[src/rtl/ifetch_pkg.sv]
// Shared types and constants for the fetch stage and its branch history table.
// Used by ifetch_bp and if_bht (if_bht is only built when IFETCH_BPRED_EN is defined).
package ifetch_pkg;

  localparam logic [31:0] NOP_INSTR = 32'h0000_0013;

  typedef enum logic [1:0] {
    RST     = 2'd0,
    REQ     = 2'd1,
    HOLD    = 2'd2,
    DISCARD = 2'd3
  } fetch_state_e;

  // Tag is kept full-width so the entry type does not depend on the table size.
  typedef struct packed {
    logic        valid;
    logic [31:0] tag;
    logic [1:0]  ctr;
    logic [31:0] target;
  } bht_entry_t;

  function automatic logic [1:0] ctr_step(input logic [1:0] ctr, input logic up);
    logic [1:0] res;
    if (up) begin
      res = (ctr == 2'b11) ? ctr : ctr + 2'd1;
    end else begin
      res = (ctr == 2'b00) ? ctr : ctr - 2'd1;
    end
    return res;
  endfunction

endpackage

[src/rtl/if_bht.sv]
// Branch history table with targets: combinational lookup, synchronous update.
// Instantiated by ifetch_bp only when IFETCH_BPRED_EN is defined.
module if_bht
  import ifetch_pkg::*;
#(
  parameter int BHT_IDX = 4
) (
  input  logic        clk,
  input  logic        rstn,
  input  logic [31:0] lookup_pc_i,
  output logic        pred_taken_o,
  output logic [31:0] pred_target_o,
  input  logic        upd_valid_i,
  input  logic [31:0] upd_pc_i,
  input  logic        upd_taken_i,
  input  logic [31:0] upd_target_i
);

  localparam int ENTRIES = 1 << BHT_IDX;

  bht_entry_t         bht_q [ENTRIES];
  bht_entry_t         look_ent;
  bht_entry_t         upd_ent;
  logic [BHT_IDX-1:0] look_idx;
  logic [BHT_IDX-1:0] upd_idx;
  logic [31:0]        look_tag;
  logic [31:0]        upd_tag;
  logic               upd_hit;
  logic               unused_bits;

  assign look_idx = lookup_pc_i[BHT_IDX+1:2];
  assign upd_idx  = upd_pc_i[BHT_IDX+1:2];
  assign look_tag = lookup_pc_i >> (BHT_IDX + 2);
  assign upd_tag  = upd_pc_i >> (BHT_IDX + 2);

  assign look_ent = bht_q[look_idx];
  assign upd_ent  = bht_q[upd_idx];
  assign upd_hit  = upd_ent.valid && (upd_ent.tag == upd_tag);

  assign pred_taken_o  = look_ent.valid && (look_ent.tag == look_tag) && look_ent.ctr[1];
  assign pred_target_o = look_ent.target;

  assign unused_bits = ^{lookup_pc_i[1:0], upd_pc_i[1:0]};

  // A not-taken miss never allocates, so cold branches keep falling through.
  always_ff @(posedge clk or negedge rstn) begin
    if (!rstn) begin
      for (int i = 0; i < ENTRIES; i++) begin
        bht_q[i] <= '{valid: 1'b0, tag: '0, ctr: 2'b01, target: '0};
      end
    end else if (upd_valid_i) begin
      if (upd_hit) begin
        bht_q[upd_idx].ctr <= ctr_step(upd_ent.ctr, upd_taken_i);
        if (upd_taken_i) begin
          bht_q[upd_idx].target <= upd_target_i;
        end
      end else if (upd_taken_i) begin
        bht_q[upd_idx] <= '{valid: 1'b1, tag: upd_tag, ctr: 2'b10, target: upd_target_i};
      end
    end
  end

endmodule

[src/rtl/ifetch_bp.sv]
// Fetch stage: owns the fetch PC, runs the imem req/ack handshake and loads IF/ID.
// IFETCH_BPRED_EN enables the BHT/BTB predictor; otherwise fetch is always sequential.
module ifetch_bp
  import ifetch_pkg::*;
#(
  parameter logic [31:0] RESET_PC = 32'h0000_0000,
  parameter int          BHT_IDX  = 4
) (
  input  logic        clk,
  input  logic        rstn,
  input  logic        ide_wait,
  input  logic        redirect,
  input  logic [31:0] redirect_pc,
  input  logic        upd_valid,
  input  logic [31:0] upd_pc,
  input  logic        upd_taken,
  input  logic [31:0] upd_target,
  output logic        imem_req,
  output logic [31:0] imem_addr,
  input  logic        imem_ack,
  input  logic [31:0] imem_rdata,
  output logic [31:0] instr,
  output logic [31:0] pc_if2id,
  output logic [4:0]  wr_addr,
  output logic [6:0]  opcode,
  output logic        pred_taken,
  output logic [31:0] pred_target
);

  fetch_state_e state_q, state_d;
  logic [31:0]  fpc_q, fpc_d;
  logic [31:0]  skid_q, skid_d;
  logic [31:0]  daddr_q, daddr_d;
  logic [31:0]  instr_q, instr_d;
  logic [31:0]  pc_q, pc_d;
  logic         ptk_q, ptk_d;
  logic [31:0]  ptgt_q, ptgt_d;
  logic         bht_taken;
  logic [31:0]  bht_target;
  logic [31:0]  next_pc;

`ifdef IFETCH_BPRED_EN
  if_bht #(.BHT_IDX(BHT_IDX)) u_bht (
    .clk          (clk),
    .rstn         (rstn),
    .lookup_pc_i  (fpc_q),
    .pred_taken_o (bht_taken),
    .pred_target_o(bht_target),
    .upd_valid_i  (upd_valid),
    .upd_pc_i     (upd_pc),
    .upd_taken_i  (upd_taken),
    .upd_target_i (upd_target)
  );
`else
  logic               unused_upd;
  logic [BHT_IDX-1:0] unused_idx;
  assign unused_upd = ^{upd_valid, upd_pc, upd_taken, upd_target};
  assign unused_idx = fpc_q[BHT_IDX+1:2];
  assign bht_taken  = 1'b0;
  assign bht_target = '0;
`endif

  assign next_pc = bht_taken ? bht_target : fpc_q + 32'd4;

  // DISCARD keeps presenting the old address so the outstanding request stays stable.
  always_comb begin
    state_d = state_q;
    fpc_d   = fpc_q;
    skid_d  = skid_q;
    daddr_d = daddr_q;
    instr_d = instr_q;
    pc_d    = pc_q;
    ptk_d   = ptk_q;
    ptgt_d  = ptgt_q;
    case (state_q)
      RST: state_d = REQ;
      REQ: begin
        if (imem_ack && !ide_wait) begin
          instr_d = imem_rdata;
          pc_d    = fpc_q;
          ptk_d   = bht_taken;
          ptgt_d  = next_pc;
          fpc_d   = next_pc;
        end else if (imem_ack) begin
          skid_d  = imem_rdata;
          state_d = HOLD;
        end
      end
      HOLD: begin
        if (!ide_wait) begin
          instr_d = skid_q;
          pc_d    = fpc_q;
          ptk_d   = bht_taken;
          ptgt_d  = next_pc;
          fpc_d   = next_pc;
          state_d = REQ;
        end
      end
      DISCARD: begin
        if (imem_ack) state_d = REQ;
      end
      default: state_d = RST;
    endcase
    // A request still waiting for its ack must run to completion before the next one.
    if (redirect) begin
      fpc_d   = redirect_pc;
      instr_d = NOP_INSTR;
      pc_d    = '0;
      ptk_d   = 1'b0;
      ptgt_d  = '0;
      if (state_q == REQ && !imem_ack) begin
        state_d = DISCARD;
        daddr_d = fpc_q;
      end else if (state_q == DISCARD && !imem_ack) begin
        state_d = DISCARD;
      end else begin
        state_d = REQ;
      end
    end
  end

  always_ff @(posedge clk or negedge rstn) begin
    if (!rstn) begin
      state_q <= RST;
      fpc_q   <= RESET_PC;
      skid_q  <= '0;
      daddr_q <= '0;
      instr_q <= NOP_INSTR;
      pc_q    <= '0;
      ptk_q   <= 1'b0;
      ptgt_q  <= '0;
    end else begin
      state_q <= state_d;
      fpc_q   <= fpc_d;
      skid_q  <= skid_d;
      daddr_q <= daddr_d;
      instr_q <= instr_d;
      pc_q    <= pc_d;
      ptk_q   <= ptk_d;
      ptgt_q  <= ptgt_d;
    end
  end

  assign imem_req    = (state_q == REQ) || (state_q == DISCARD);
  assign imem_addr   = (state_q == DISCARD) ? daddr_q : fpc_q;
  assign instr       = instr_q;
  assign pc_if2id    = pc_q;
  assign wr_addr     = instr_q[11:7];
  assign opcode      = instr_q[6:0];
  assign pred_taken  = ptk_q;
  assign pred_target = ptgt_q;

endmodule
[config.mk]
export PLATFORM = ihp-sg13g2
export DESIGN_NAME = ifetch_bp
export DESIGN_NICKNAME = d
export VERILOG_FILES = /design/src/rtl/ifetch_pkg.sv /design/src/rtl/if_bht.sv /design/src/rtl/ifetch_bp.sv
export SDC_FILE = /design/constraint.sdc
export NUM_CORES = 1
export LEC_CHECK = 0
export BUFFER_PORTS_ARGS = -buffer_cell sg13g2_buf_2
export CAP_MARGIN = 20
export CORE_MARGIN = 20
export CORE_UTILIZATION = 55
export CTS_BUF_LIST = sg13g2_buf_2 sg13g2_buf_4 sg13g2_buf_8
export DETAILED_ROUTE_END_ITERATION = 10
export PLACE_DENSITY = 0.82
export SYNTH_ARGS = -nofsm -noshare
export SYNTH_HDL_FRONTEND = slang
export SYNTH_HIERARCHICAL = 1
export SYNTH_SLANG_ARGS = --single-unit
[constraint.sdc]
create_clock -name clk -period 2.5 [get_ports clk]
set_input_delay 0.25 -clock clk [delete_from_list [all_inputs] [get_ports clk]]
set_output_delay 0.25 -clock clk [all_outputs]
set_load 0.02 [all_outputs]
# After elaboration in Yosys (flattened, before gate mapping)
# Index checks and enable logic that the tools add are counted.
totals:
  regBits: 195
  latch_bits: 0
  ram_bits: 0
  romBits: 0
  out_inout_bits: 142
  word_cells: 56
  memories: 0
classes:
  n_addsub: 1
  n_mul: 0
  div: 0
  magnitude_cmp: 0
  eq_ne: 8
  shift: 0
  mux: 26
  bitwise: 1
  reduce_logical: 12
op_table:
  columns: ["cell", "n"]
  rows:
  - ["$mux W32", 11]
  - ["$pmux W32 S2", 3]
  - ["$add A32 B3 Y32 const B", 1]
  - ["$ne A3 B3 Y1 const B", 5]
  - ["$mux W2", 7]
  - ["$pmux W2 S4", 1]
  - ["$reduce_and A3 Y1", 2]
  - ["$eq A2 B2 Y1 const B", 2]
  - ["$reduce_and A4 Y1", 1]
  - ["$logic_and A1 B1 Y1", 3]
  - ["$mux W1", 3]
  - ["$reduce_bool A3 Y1", 1]
  - ["$eq A2 B1 Y1 const B", 1]
  - ["$logic_not A1 Y1", 2]
  - ["$logic_not A2 Y1", 1]
  - ["$pmux W1 S2", 1]
  - ["$reduce_and A2 Y1", 1]
  - ["$logic_or A1 B1 Y1", 1]
  - ["$not A1 Y1", 1]

# Depth between registers and ports, before layout
# Gate-level depths: netlist of the first run.
depth:
  ltp_word: 5
  mapped_depth: 9
  depth_no_buf: 5

# Worst setup path before layout of the first run
# No wires, ideal clock.
synth_path:
  kind: "reg2reg"
  startpoint: "register fpc_q[13]"
  endpoint: "register fpc_q[28]"
  t_arrival_ps: 1160
  required_ps: 2372
  path_slack_ps: 1212
  stages_incl_launch_ff: 9
  path_buffers: 3
  synth_period_minus_slack_ps: 1288
  cell_sequence: "dfrbpq_1 -> buf_8 -> nand4_1 -> nor4_2 -> buf_8 -> buf_16 -> nand4_1 -> xor2_1 -> o21ai_1"
synth_between:
  elab_chain_len: 4
  elab_cells_between_ends: 5
synth_lines:
  columns: ["element", "line", "source"]
  rows:
  - ["start, declared", "ifetch_bp.sv:31", "logic [31:0] fpc_q, fpc_d;"]
  - ["start signal, assigned", "ifetch_bp.sv:134", "fpc_q <= fpc_d;"]
  - ["$add A32 B3 Y32 (*)", "ifetch_bp.sv:63", "assign next_pc = bht_taken ? bht_target : fpc_q + 32'd4;"]
  - ["$mux W32 (on tied branches)", "ifetch_bp.sv:90, ifetch_bp.sv:78", null]
  - ["$pmux W32 S2 (*)", "ifetch_bp.sv:75", "case (state_q)"]
  - ["$mux W32 (*)", "ifetch_bp.sv:105", "if (redirect) begin"]
# Every way passes the cells marked *; elsewhere a longest branch is shown, timed or not. The select of a mux whose other input is x is not followed.
# A chain may end at the register's enable or synchronous reset.

# Final worst setup path of the first run
layout_path:
  startpoint: "register state_q[0]"
  endpoint: "output port imem_addr[11]"
layout_between:
  elab_chain_len: 2
layout_lines:
  columns: ["element", "line", "source"]
  rows:
  - ["start, declared", "ifetch_bp.sv:30", "fetch_state_e state_q, state_d;"]
  - ["start signal, assigned", "ifetch_bp.sv:133", "state_q <= state_d;"]
  - ["$eq A2 B2 Y1", "ifetch_bp.sv:145", "assign imem_addr = (state_q == DISCARD) ? daddr_q : fpc_q;"]
  - ["$mux W32", "ifetch_bp.sv:145", null]
  - ["end, declared", "ifetch_bp.sv:19", "output logic [31:0] imem_addr,"]
# Every way passes these cells.

==> qor.txt, run 1 <==
CP max stage cell - nand2_1
total wire length - 35.53 mm
Yosys reg bits - 192
peak supply drop - 7.369 mV
Worst EP arrival - 1.58 ns
Root Buffer - buf_8
Seq/Total Area, Yosys - 0.5407
Crit Reg-Reg Startpoint - fpc_q[11]
Final Hold Fails - 0
CTS tree - built
Post-CTS Setup Inserts - 0
Max H-tree Level - 5
fin nets - 1333
FF-to-FF End - fpc_q[26]
Starting Density - 0.5633
largest net degree at the start of global routing - 17
layout cell share with drive strength beyond 1 - 0.2249
failing checks - max-fanout violations
Detailed Place HPWL - 27.60 mm
first-pass GRT wire length - 54.66 mm
Worst-path clk slew - 0.03 ns
Worst path most repeated cell - buf_2
Die W - 217.8 um
worst rel slew slack - 0.8351
Yosys cell types - 31
# DRC - 0
Ant. Diodes - 0
Worst-Skew Late Latency - 0.31 ns
post-synth top area cell - dfrbpq_1
slowest stage delay, CP - 0.27 ns
clock buffer count from CTS - 49
Fillers - 1483
minimum clock period - 1.830 ns
Ys Warns - 3
worst endpoint required time - 2.25 ns
HP Class - input port to flop
CTS resizes - 0
vias in the first global route - 7721
Worst Reg-to-Reg Cells - 6
Clock Skews - 0.006514 ns
Slew @ Worst Pin - 0.4134 ns
critical path capture point - imem_addr[11]
mapped cell area - 17390 um^2
cell depth of the worst setup path - 5
PD cells - 409.4 nW/um^2
status - complete, but fails checks
n_taps - 0
total chip power - 0.008240 W
WL/cell - 29.71 um
Sum Neg Setup Slack - 0 ns
top post-synthesis cells by count - 192 x dfrbpq_1, 125 x nand2_1, 122 x mux2_1
Synth Instances - 920
max-fanout violation count - 1
Synth-to-Final Area Change - 15.72%
PortBufs - 209
initial DRC count - 378
Synth Area per Inst - 18.91 um^2
cell count after placement - 1147
initial antenna violation count - 0
critical path's top delay family - buffers and inverters
non-filler instance count after layout - 1196
Max-Cap Viols - 0
CP max FO - 8
row count - 46
RD Place Congestion - 0.5759
flop2flop setup slack - 0.74 ns
Hold WS - 0.1073 ns
Synthesized Nets - 1055
die height - 217.8 um
Final setup viols - 0
max-slew violations - 0
Tcrit/Tclk final - 0.7320
total global-route track usage - 0.09850
RSZ-0062 raised after global routing - false
most common cell in the netlist - dfrbpq_1
drt first pass iters - 4
Synth area leaders - dfrbpq_1 54%, mux2_1 13%, nand2_1 5.2%
fmax - 0.5465 GHz
final core utilization - 0.6518
Critical Path Start Type - flop
ys flop type - dfrbpq_1
Die ar. - 47450 um^2
clk sinks - 192
crit path kind - flop to primary output
DR vias - 7292
total grt overflow - 0
CP Buf/Inv Count - 3
Max clock buf depth - 3
endpoint type of the worst setup path - primary output
hold_buf cts - 0
Core Area - 30880 um^2
IO Count - 277
Via density - 6.097
top-area cell type share of the netlist area - 0.5407
Critical Path Start - state_q[0]
Routed Antenna Nets - 0
P_leak - 810.1 nW
crit-path cells - nand2_1 > buf_2 > buf_1 > mux2_1 > buf_2
-- through the flow --
step / setup slack, ns / cell area [um^2]
after CTS: 0.6423 / 20130
final: 0.6701 / 20130
after detailed placement: 0.7525 / 18970
after global routing: 0.5440 / 20130
after floorplan: 1.212 / 17390
after global placement: 0.8001 / 18970
-- sequential cells by signal (all words and copies together) (netlist names) --
signal	flops
daddr_q	32
fpc_q	32
instr	32
pc_if2id	32
pred_target	30
skid_q	32
state_q	2
-- layout by cell type, fill, tap and decap left out --
| master | instances |
|---|---|
| buf_2 | 211 |
| dfrbpq_1 | 192 |
| nand2_1 | 125 |
| buf_1 | 124 |
| mux2_1 | 122 |
| nor2_1 | 85 |
| o21ai_1 | 59 |
| a21oi_1 | 58 |
| buf_8 | 49 |
| nor3_1 | 39 |
| xor2_1 | 37 |
| xnor2_1 | 22 |
| nand3_1 | 17 |
| nand4_1 | 14 |
| inv_1 | 11 |
| nand2b_1 | 6 |
| nor2b_1 | 4 |
| and2_1 | 4 |
| mux2_2 | 2 |
| a21o_1 | 2 |
| nor4_2 | 2 |
| nor3_2 | 2 |
| buf_4 | 2 |
| nand3b_1 | 1 |
| nor4_1 | 1 |
| and4_2 | 1 |
| and3_1 | 1 |
| or2_1 | 1 |
| a22oi_1 | 1 |
| tielo | 1 |
-- power by group --
group | internal, W | total (W) | switching, W
Combinational | 0.000508 | 0.00106 | 0.000548
Clock | 0.00143 | 0.00228 | 0.000848
Sequential | 0.00470 | 0.00490 | 0.000196
Total | 0.00665 | 0.00824 | 0.00159
-- cell type report --
type | count | area (um^2) | share of cell area
inverters | 11 | 59.88 | 0.002975
flip-flops and latches | 192 | 9406 | 0.4673
clock buffers | 49 | 1156 | 0.05742
repair buffers | 337 | 2843 | 0.1412
tie cells | 1 | 7.258 | 0.0003606
multi-input cells | 606 | 6657 | 0.3307
-- routing by layer --
metal / vias up / part of all wire / routed length, um / track usage
Metal1: 3755 / - / - / -
Metal2: 3431 / 0.53 / 18900 / 0.2420
Metal3: 106 / 0.45 / 16160 / 0.1601
Metal4: 0 / 0.013 / 473 / 0.0008327
Metal5: - / 0 / 0 / 0
-- cells by family after synthesis --
group,synth area share
and+or+nand+nor,0.1408
DFF,0.5407
muxes,0.1296
buffers and inverters,0.07614
AOI/OAI and AO/OA,0.06310
xor gates and xnor gates,0.04923
other,0.0004172
-- worst min path at each step --
| stage | from | endpoint | slack (ns) | cells after the start |
|---|---|---|---|---|
| final | redirect_pc[6] | fpc_q[6] | 0.11 | 3 |
| after global routing | redirect_pc[7] | fpc_q[7] | 0.08 | 3 |
| after CTS | redirect_pc[6] | fpc_q[6] | 0.08 | 3 |
| after detailed placement | daddr_q[12] | daddr_q[12] | 0.28 | 2 |
| after global placement | daddr_q[12] | daddr_q[12] | 0.27 | 2 |
| after floorplan | daddr_q[10] | daddr_q[10] | 0.26 | 2 |
-- tightest hold or removal path, delay by kind of cell --
kind,cells,cell delay (ns)
buffers and inverters,1,0.06
AO/OA/AOI/OAI,1,0.04
AND/OR/NAND/NOR,1,0.03
No activity file was read; power rests on OpenSTA's default activity.
==> run 2: changes to the inputs <==
--- a/config.mk
+++ b/config.mk
@@ -5,10 +5,11 @@
 export SDC_FILE = /design/constraint.sdc
 export NUM_CORES = 1
 export LEC_CHECK = 0
+export ABC_AREA = 1
 export BUFFER_PORTS_ARGS = -buffer_cell sg13g2_buf_2
 export CAP_MARGIN = 20
 export CORE_MARGIN = 20
-export CORE_UTILIZATION = 55
+export CORE_UTILIZATION = 54
 export CTS_BUF_LIST = sg13g2_buf_2 sg13g2_buf_4 sg13g2_buf_8
 export DETAILED_ROUTE_END_ITERATION = 10
 export PLACE_DENSITY = 0.82
==> constraint.sdc (replaced) <==
create_clock -name clk -period 1.9 [get_ports clk]
set_input_delay 0.19 -clock clk [delete_from_list [all_inputs] [get_ports clk]]
set_output_delay 0.19 -clock clk [all_outputs]
set_load 0.02 [all_outputs]
==> run 2 against run 1 <==
The run ends with max-fanout violations, negative setup slack unresolved. Critical path depth grew 11. Sequential power grew 51%. Power grew 60%. Setup slack lost 0.91 ns. Die area shrank 4.5%. Combinational power grew to 2.6 times the previous value. Area after synthesis shrank 7.2%. Sequential cell count is the same. Via count grew 9.6%. Final cell count grew 15%. Worst hold slack lost 0.052 ns. Critical path type is now flop to flop. Count of clock-buffer cells in the layout grew 1.
==> qor.txt, run 2 <==
RD Place Congestion - 0.5591
layout cell share with drive strength beyond 1 - 0.2208
Synth-to-Final Area Change - 23.46%
IO Count - 277
WL/cell - 24.97 um
row count - 45
fmax - 0.4668 GHz
leading cell types in the layout, fill and taps excluded - 223 x buf_2, 189 x dfrbpq_1, 156 x nand2_1, 147 x buf_1, 133 x inv_1
Worst-Skew Late Latency - 0.30 ns
PortBufs - 209
total wire length - 34.25 mm
internal power - 0.009923 W
failing checks - max-fanout violations, negative setup slack
Die ar. - 45340 um^2
Place WS - -0.2443 ns
Worst path most repeated cell - nor3_2
Seq pwr share - 0.562
clk sinks - 192
Worst Reg-to-Reg Cells - 16
Root Buffer - buf_8
Starting Density - 0.5510
total chip power - 0.01318 W
Synth Area per Inst - 15.68 um^2
Hold Crit Depth - 3
final worst slack - -0.2424 ns
Seq/Total Area, Yosys - 0.5824
Yosys cell types - 22
Worst EP arrival - 2.32 ns
Final setup viols - 21
die height - 212.9 um
CP max FO - 7
register area - 9411 um^2
Core Area - 29310 um^2
total global-route track usage - 0.09959
peak supply drop - 9.553 mV
worst rel slew slack - 0.8752
crit-path cells - nand2_2 > nor3_2 > nand4_1 > buf_2 > nor3_2 > nand4_1 > nor3_2 > nand4_1 > nor3_2 > nand4_1 > nor3_2 > buf_8 > nand3_1 > nand2_1 > nand3_1 > a21oi_1
Max H-tree Level - 5
CTS tree - built
Tcrit/Tclk final - 1.128
Max clock buf depth - 3
first-pass GRT wire length - 52.78 mm
status - complete, but fails checks
PD cells - 661.0 nW/um^2
Critical Path Start Type - flop
top-area cell type share of the netlist area - 0.5824
combinational share of power - 0.212
max-fanout violation count - 1
Synth Instances - 1030
Worst-path clk slew - 0.03 ns
total grt overflow - 0
max-slew violations - 0
Fillers - 1469
vias in the first global route - 8048
# DRC - 0
crit path kind - flop to flop
Max-Cap Viols - 0
worst endpoint required time - 2.08 ns
most common cell in the netlist - dfrbpq_1
most common cell after layout, fill and taps aside - buf_2
initial antenna violation count - 0
Routed Antenna Nets - 0
mapped cell area - 16150 um^2
multi-input logic area - 5412 um^2
P_leak - 706.9 nW
ys flop type - dfrbpq_1
HP Class - input port to flop
endpoint type of the worst setup path - flop
Slew @ Worst Pin - 0.3128 ns
clock buffer count from CTS - 49
P_sw - 0.003255 W
Via density - 5.824
drt first pass iters - 6
clock share of power - 0.227
Synth area leaders - dfrbpq_1 58%, nand2_1 7.3%, o21ai_1 7.2%
Ys Warns - 3
hold_buf cts - 0
Clock Skews - 0.005402 ns
post-synth top area cell - dfrbpq_1
Sw Share - 0.2470
minimum clock period - 2.142 ns
initial DRC count - 445
Synthesized Nets - 1165
CP max stage cell - dfrbpq_2
RSZ-0062 raised after global routing - true
DR vias - 7990
Ant. Diodes - 0
Die W - 212.9 um
Detailed Place HPWL - 27.19 mm
top post-synthesis cells by count - 192 x dfrbpq_1, 162 x nand2_1, 133 x inv_1
Yosys reg bits - 192
fin nets - 1508
Final Hold Fails - 0
slowest stage delay, CP - 0.19 ns
n_taps - 0
largest net degree at the start of global routing - 17
-- run 2: cell type report --
class,count,share of cell area
Multi-Input combinational cell,617,0.2715
Timing Repair Buffer,375,0.1598
Sequential cell,192,0.4720
Tie cell,1,0.0003640
Clock buffer,50,0.05842
Inverter,137,0.03795
-- run 2: power by group through the flow --
| stage | Clock, W | Sequential (W) | Combinational, W |
|---|---|---|---|
| finish | 0.00299 | 0.00740 | 0.00279 |
| CTS | 0.00303 | 0.00741 | 0.00281 |
| global route | 0.00320 | 0.00749 | 0.00308 |
| detailed placement | 0 | 0.00745 | 0.00278 |
| floorplan | 0 | 0.00757 | 0.00141 |
| global placement | 0 | 0.00741 | 0.00271 |
-- run 2: metal layers --
layer	up-vias	wire (um)	global-route usage
Metal5	-	0	0
Metal4	0	1343	0.003255
Metal3	212	14750	0.1547
Metal2	3582	18160	0.2518
Metal1	4196	-	-
-- run 2: cells by family after synthesis --
| family | share of synthesized area |
|---|---|
| flops | 0.5824 |
| other cells | 0.0004494 |
| simple gates | 0.1622 |
| buf+inv | 0.08516 |
| compound gates | 0.1697 |
-- run 2: worst paths after layout --
check | to | start | slack [ns]
max reg2reg | fpc_q[31] | fpc_q[3] | -0.24
min reg2reg | skid_q[7] | skid_q[7] | 0.29
min | fpc_q[1] | redirect_pc[1] | 0.06
min in group asynchronous | pred_target[4] | rstn | 0.25
max in group asynchronous | instr[18] | rstn | 1.08
max | fpc_q[31] | fpc_q[3] | -0.24
-- run 2: critical path, delay by kind of cell (launching register included) --
kind	cells	cell delay [ns]
buf+inv	2	0.23
compound gates	1	0.08
simple gates	13	1.53
flops	1	0.19
-- run 2: metrics by stage --
step,utilization,instance area [um^2],std cells,setup TNS (ns),hold slack [ns]
2_1_floorplan,-,16160,1030,-3.737,0.2680
3_3_place_gp,0.6373,18680,1315,-1.370,0.2767
3_5_place_dp,0.6373,18680,1315,-3.085,0.2808
4_1_cts,0.6786,19890,1369,-3.038,0.02860
5_1_grt,0.6802,19940,1372,-6.360,0.02791
6_report,0.6802,19940,1372,-3.178,0.05525
-- run 2: repair_timing --
action                                  CTS  global route
pin swaps                                 3             2
endpoints found under the setup margin   21            24
gates resized for setup                   5             5
setup buffers                             4             3
==> run 3: changes to the inputs <==
--- a/config.mk
+++ b/config.mk
@@ -12,6 +12,7 @@
 export CORE_UTILIZATION = 54
 export CTS_BUF_LIST = sg13g2_buf_2 sg13g2_buf_4 sg13g2_buf_8
 export DETAILED_ROUTE_END_ITERATION = 10
+export MAX_ROUTING_LAYER = Metal4
 export PLACE_DENSITY = 0.82
 export SYNTH_ARGS = -nofsm -noshare
 export SYNTH_HDL_FRONTEND = slang
==> run 3 against run 2 <==
The flow still finishes with violations (max-fanout violations, negative setup slack). Critical endpoint unchanged. Critical path depth unchanged. First-iteration DRC count decreased by 13%. Core utilization about the same. Setup slack better by 0.0058 ns. Sequential power about the same. Power about the same. Fmax is 0.27% higher.
==> qor.txt, run 3 (same netlist as run 2, synthesis figures left out) <==
drt first pass iters - 4
WL/cell - 25.02 um
PD cells - 661.2 nW/um^2
Metal4 wire len - 1.312 mm
status - complete, but fails checks
PortBufs - 209
Clock Skews - 0.004622 ns
# DRC - 0
Worst path most repeated cell - nor3_2
largest net degree at the start of global routing - 17
row count - 45
Via density - 5.799
Max H-tree Level - 5
P_leak - 708.2 nW
Die W - 212.9 um
first-pass GRT wire length - 52.87 mm
slowest stage delay, CP - 0.19 ns
RSZ-0062 raised after global routing - true
IO Count - 277
register area - 9411 um^2
DRT Metal2 WL - 18.30 mm
crit-path cells - nand2_2 > nor3_2 > nand4_1 > buf_2 > nor3_2 > nand4_1 > nor3_2 > nand4_1 > nor3_2 > nand4_1 > nor3_2 > buf_8 > nand3_1 > nand2_1 > nand3_1 > a21oi_1
Final Hold Fails - 0
initial DRC count - 387
Hold Crit Depth - 3
crit path kind - flop to flop
initial antenna violation count - 0
final core utilization - 0.6797
Slew @ Worst Pin - 0.3300 ns
Tcrit/Tclk final - 1.125
Metal3 routed WL - 14.67 mm
RD Place Congestion - 0.6974
CP max stage cell - dfrbpq_2
worst endpoint required time - 2.08 ns
clock buffer count from CTS - 49
cell count after placement - 1315
Routed Antenna Nets - 0
die height - 212.9 um
Worst-path clk slew - 0.03 ns
Detailed Place HPWL - 27.19 mm
Worst Reg-to-Reg Cells - 16
clk sinks - 192
max-fanout violation count - 1
fmax - 0.4680 GHz
Synth-to-Final Area Change - 23.37%
Hold WS - 0.05323 ns
Max-Cap Viols - 0
Starting Density - 0.5510
HP Class - input port to flop
total wire length - 34.28 mm
Critical Path Start Type - flop
hold_buf cts - 0
leading cell types in the layout, fill and taps excluded - 223 x buf_2, 189 x dfrbpq_1, 156 x nand2_1, 145 x buf_1, 133 x inv_1
layout cell share with drive strength beyond 1 - 0.2212
min-delay src - redirect_pc[0]
most common cell after layout, fill and taps aside - buf_2
CP max FO - 7
fin nets - 1506
minimum clock period - 2.137 ns
total grt overflow - 0
flop2flop setup slack - -0.24 ns
hold worst-path end - fpc_q[0]
FF-to-FF End - fpc_q[31]
total global-route track usage - 0.1382
Max clock buf depth - 3
max-slew violations - 0
Core Area - 29310 um^2
non-filler instance count after layout - 1370
Fillers - 1467
Worst EP arrival - 2.32 ns
Crit Reg-Reg Startpoint - fpc_q[3]
Final setup viols - 21
worst rel slew slack - 0.8684
final worst slack - -0.2366 ns
Die ar. - 45340 um^2
Worst-Skew Late Latency - 0.31 ns
multi-input logic area - 5412 um^2
peak supply drop - 9.558 mV
Root Buffer - buf_8
Sum Neg Setup Slack - -3.082 ns
n_taps - 0
Ant. Diodes - 0
DR vias - 7945
endpoint type of the worst setup path - flop
CTS tree - built
vias in the first global route - 8097
failing checks - max-fanout violations, negative setup slack
==> run 3: changes by cell type in the layout (fill, tap and decap cells not counted) <==
cell	previous run	this run
buf_1	147	145
==> run 3: how the worst max path moves through the flow <==
stage | depth (start not counted) | slack (ns) | endpoint | start
after global placement | 18 | -0.15 | fpc_q[28] | fpc_q[3]
after CTS | 16 | -0.24 | fpc_q[26] | fpc_q[3]
after floorplan | 17 | -0.31 | fpc_q[28] | fpc_q[3]
after detailed placement | 16 | -0.24 | pred_target[31] | fpc_q[4]
final | 16 | -0.24 | fpc_q[31] | fpc_q[3]
after global routing | 16 | -0.38 | fpc_q[31] | fpc_q[3]
==> run 3: critical path: cells and delay by family (launching register included) <==
kind | cells | cell delay, ns
simple gates | 13 | 1.53
buf+inv | 2 | 0.23
flops | 1 | 0.19
compound gates | 1 | 0.08
==> run 3: cell type report <==
type	count	share of cell area
clock buffer	50	0.05846
inverter	137	0.03797
multi-input combinational	617	0.2717
sequential	192	0.4724
tie	1	0.0003643
timing repair buffer	373	0.1592
==> run 3: what timing repair did <==
action | 4_1_cts | 5_1_grt
setup buffers | 4 | 2
endpoints found under the setup margin | 21 | 24
pin swaps | 3 | 1
resized for setup | 5 | 5
cloned | 0 | 0
==> run 3: per-layer routing <==
layer,GRT usage,vias up,part of all wire
Metal2,0.2543,3569,0.53
Metal4,0.003255,0,0.038
Metal5,-,-,0
Metal1,-,4187,-
Metal3,0.1527,189,0.43
==> run 3: through the flow <==
step / setup WS [ns] / area, um^2 / total power [W]
3_5_place_dp: -0.2443 / 18680 / 0.01023
2_1_floorplan: -0.3138 / 16160 / 0.008972
3_3_place_gp: -0.1483 / 18680 / 0.01013
5_1_grt: -0.3772 / 19920 / 0.01377
6_report: -0.2366 / 19920 / 0.01317
4_1_cts: -0.2367 / 19890 / 0.01324
==> run 3: where the power goes <==
part,total [W],internal [W],switching [W]
logic,0.00278,0.00101,0.00177
registers,0.00741,0.00701,0.000391
clock network,0.00299,0.00190,0.00109
total,0.0132,0.00992,0.00325
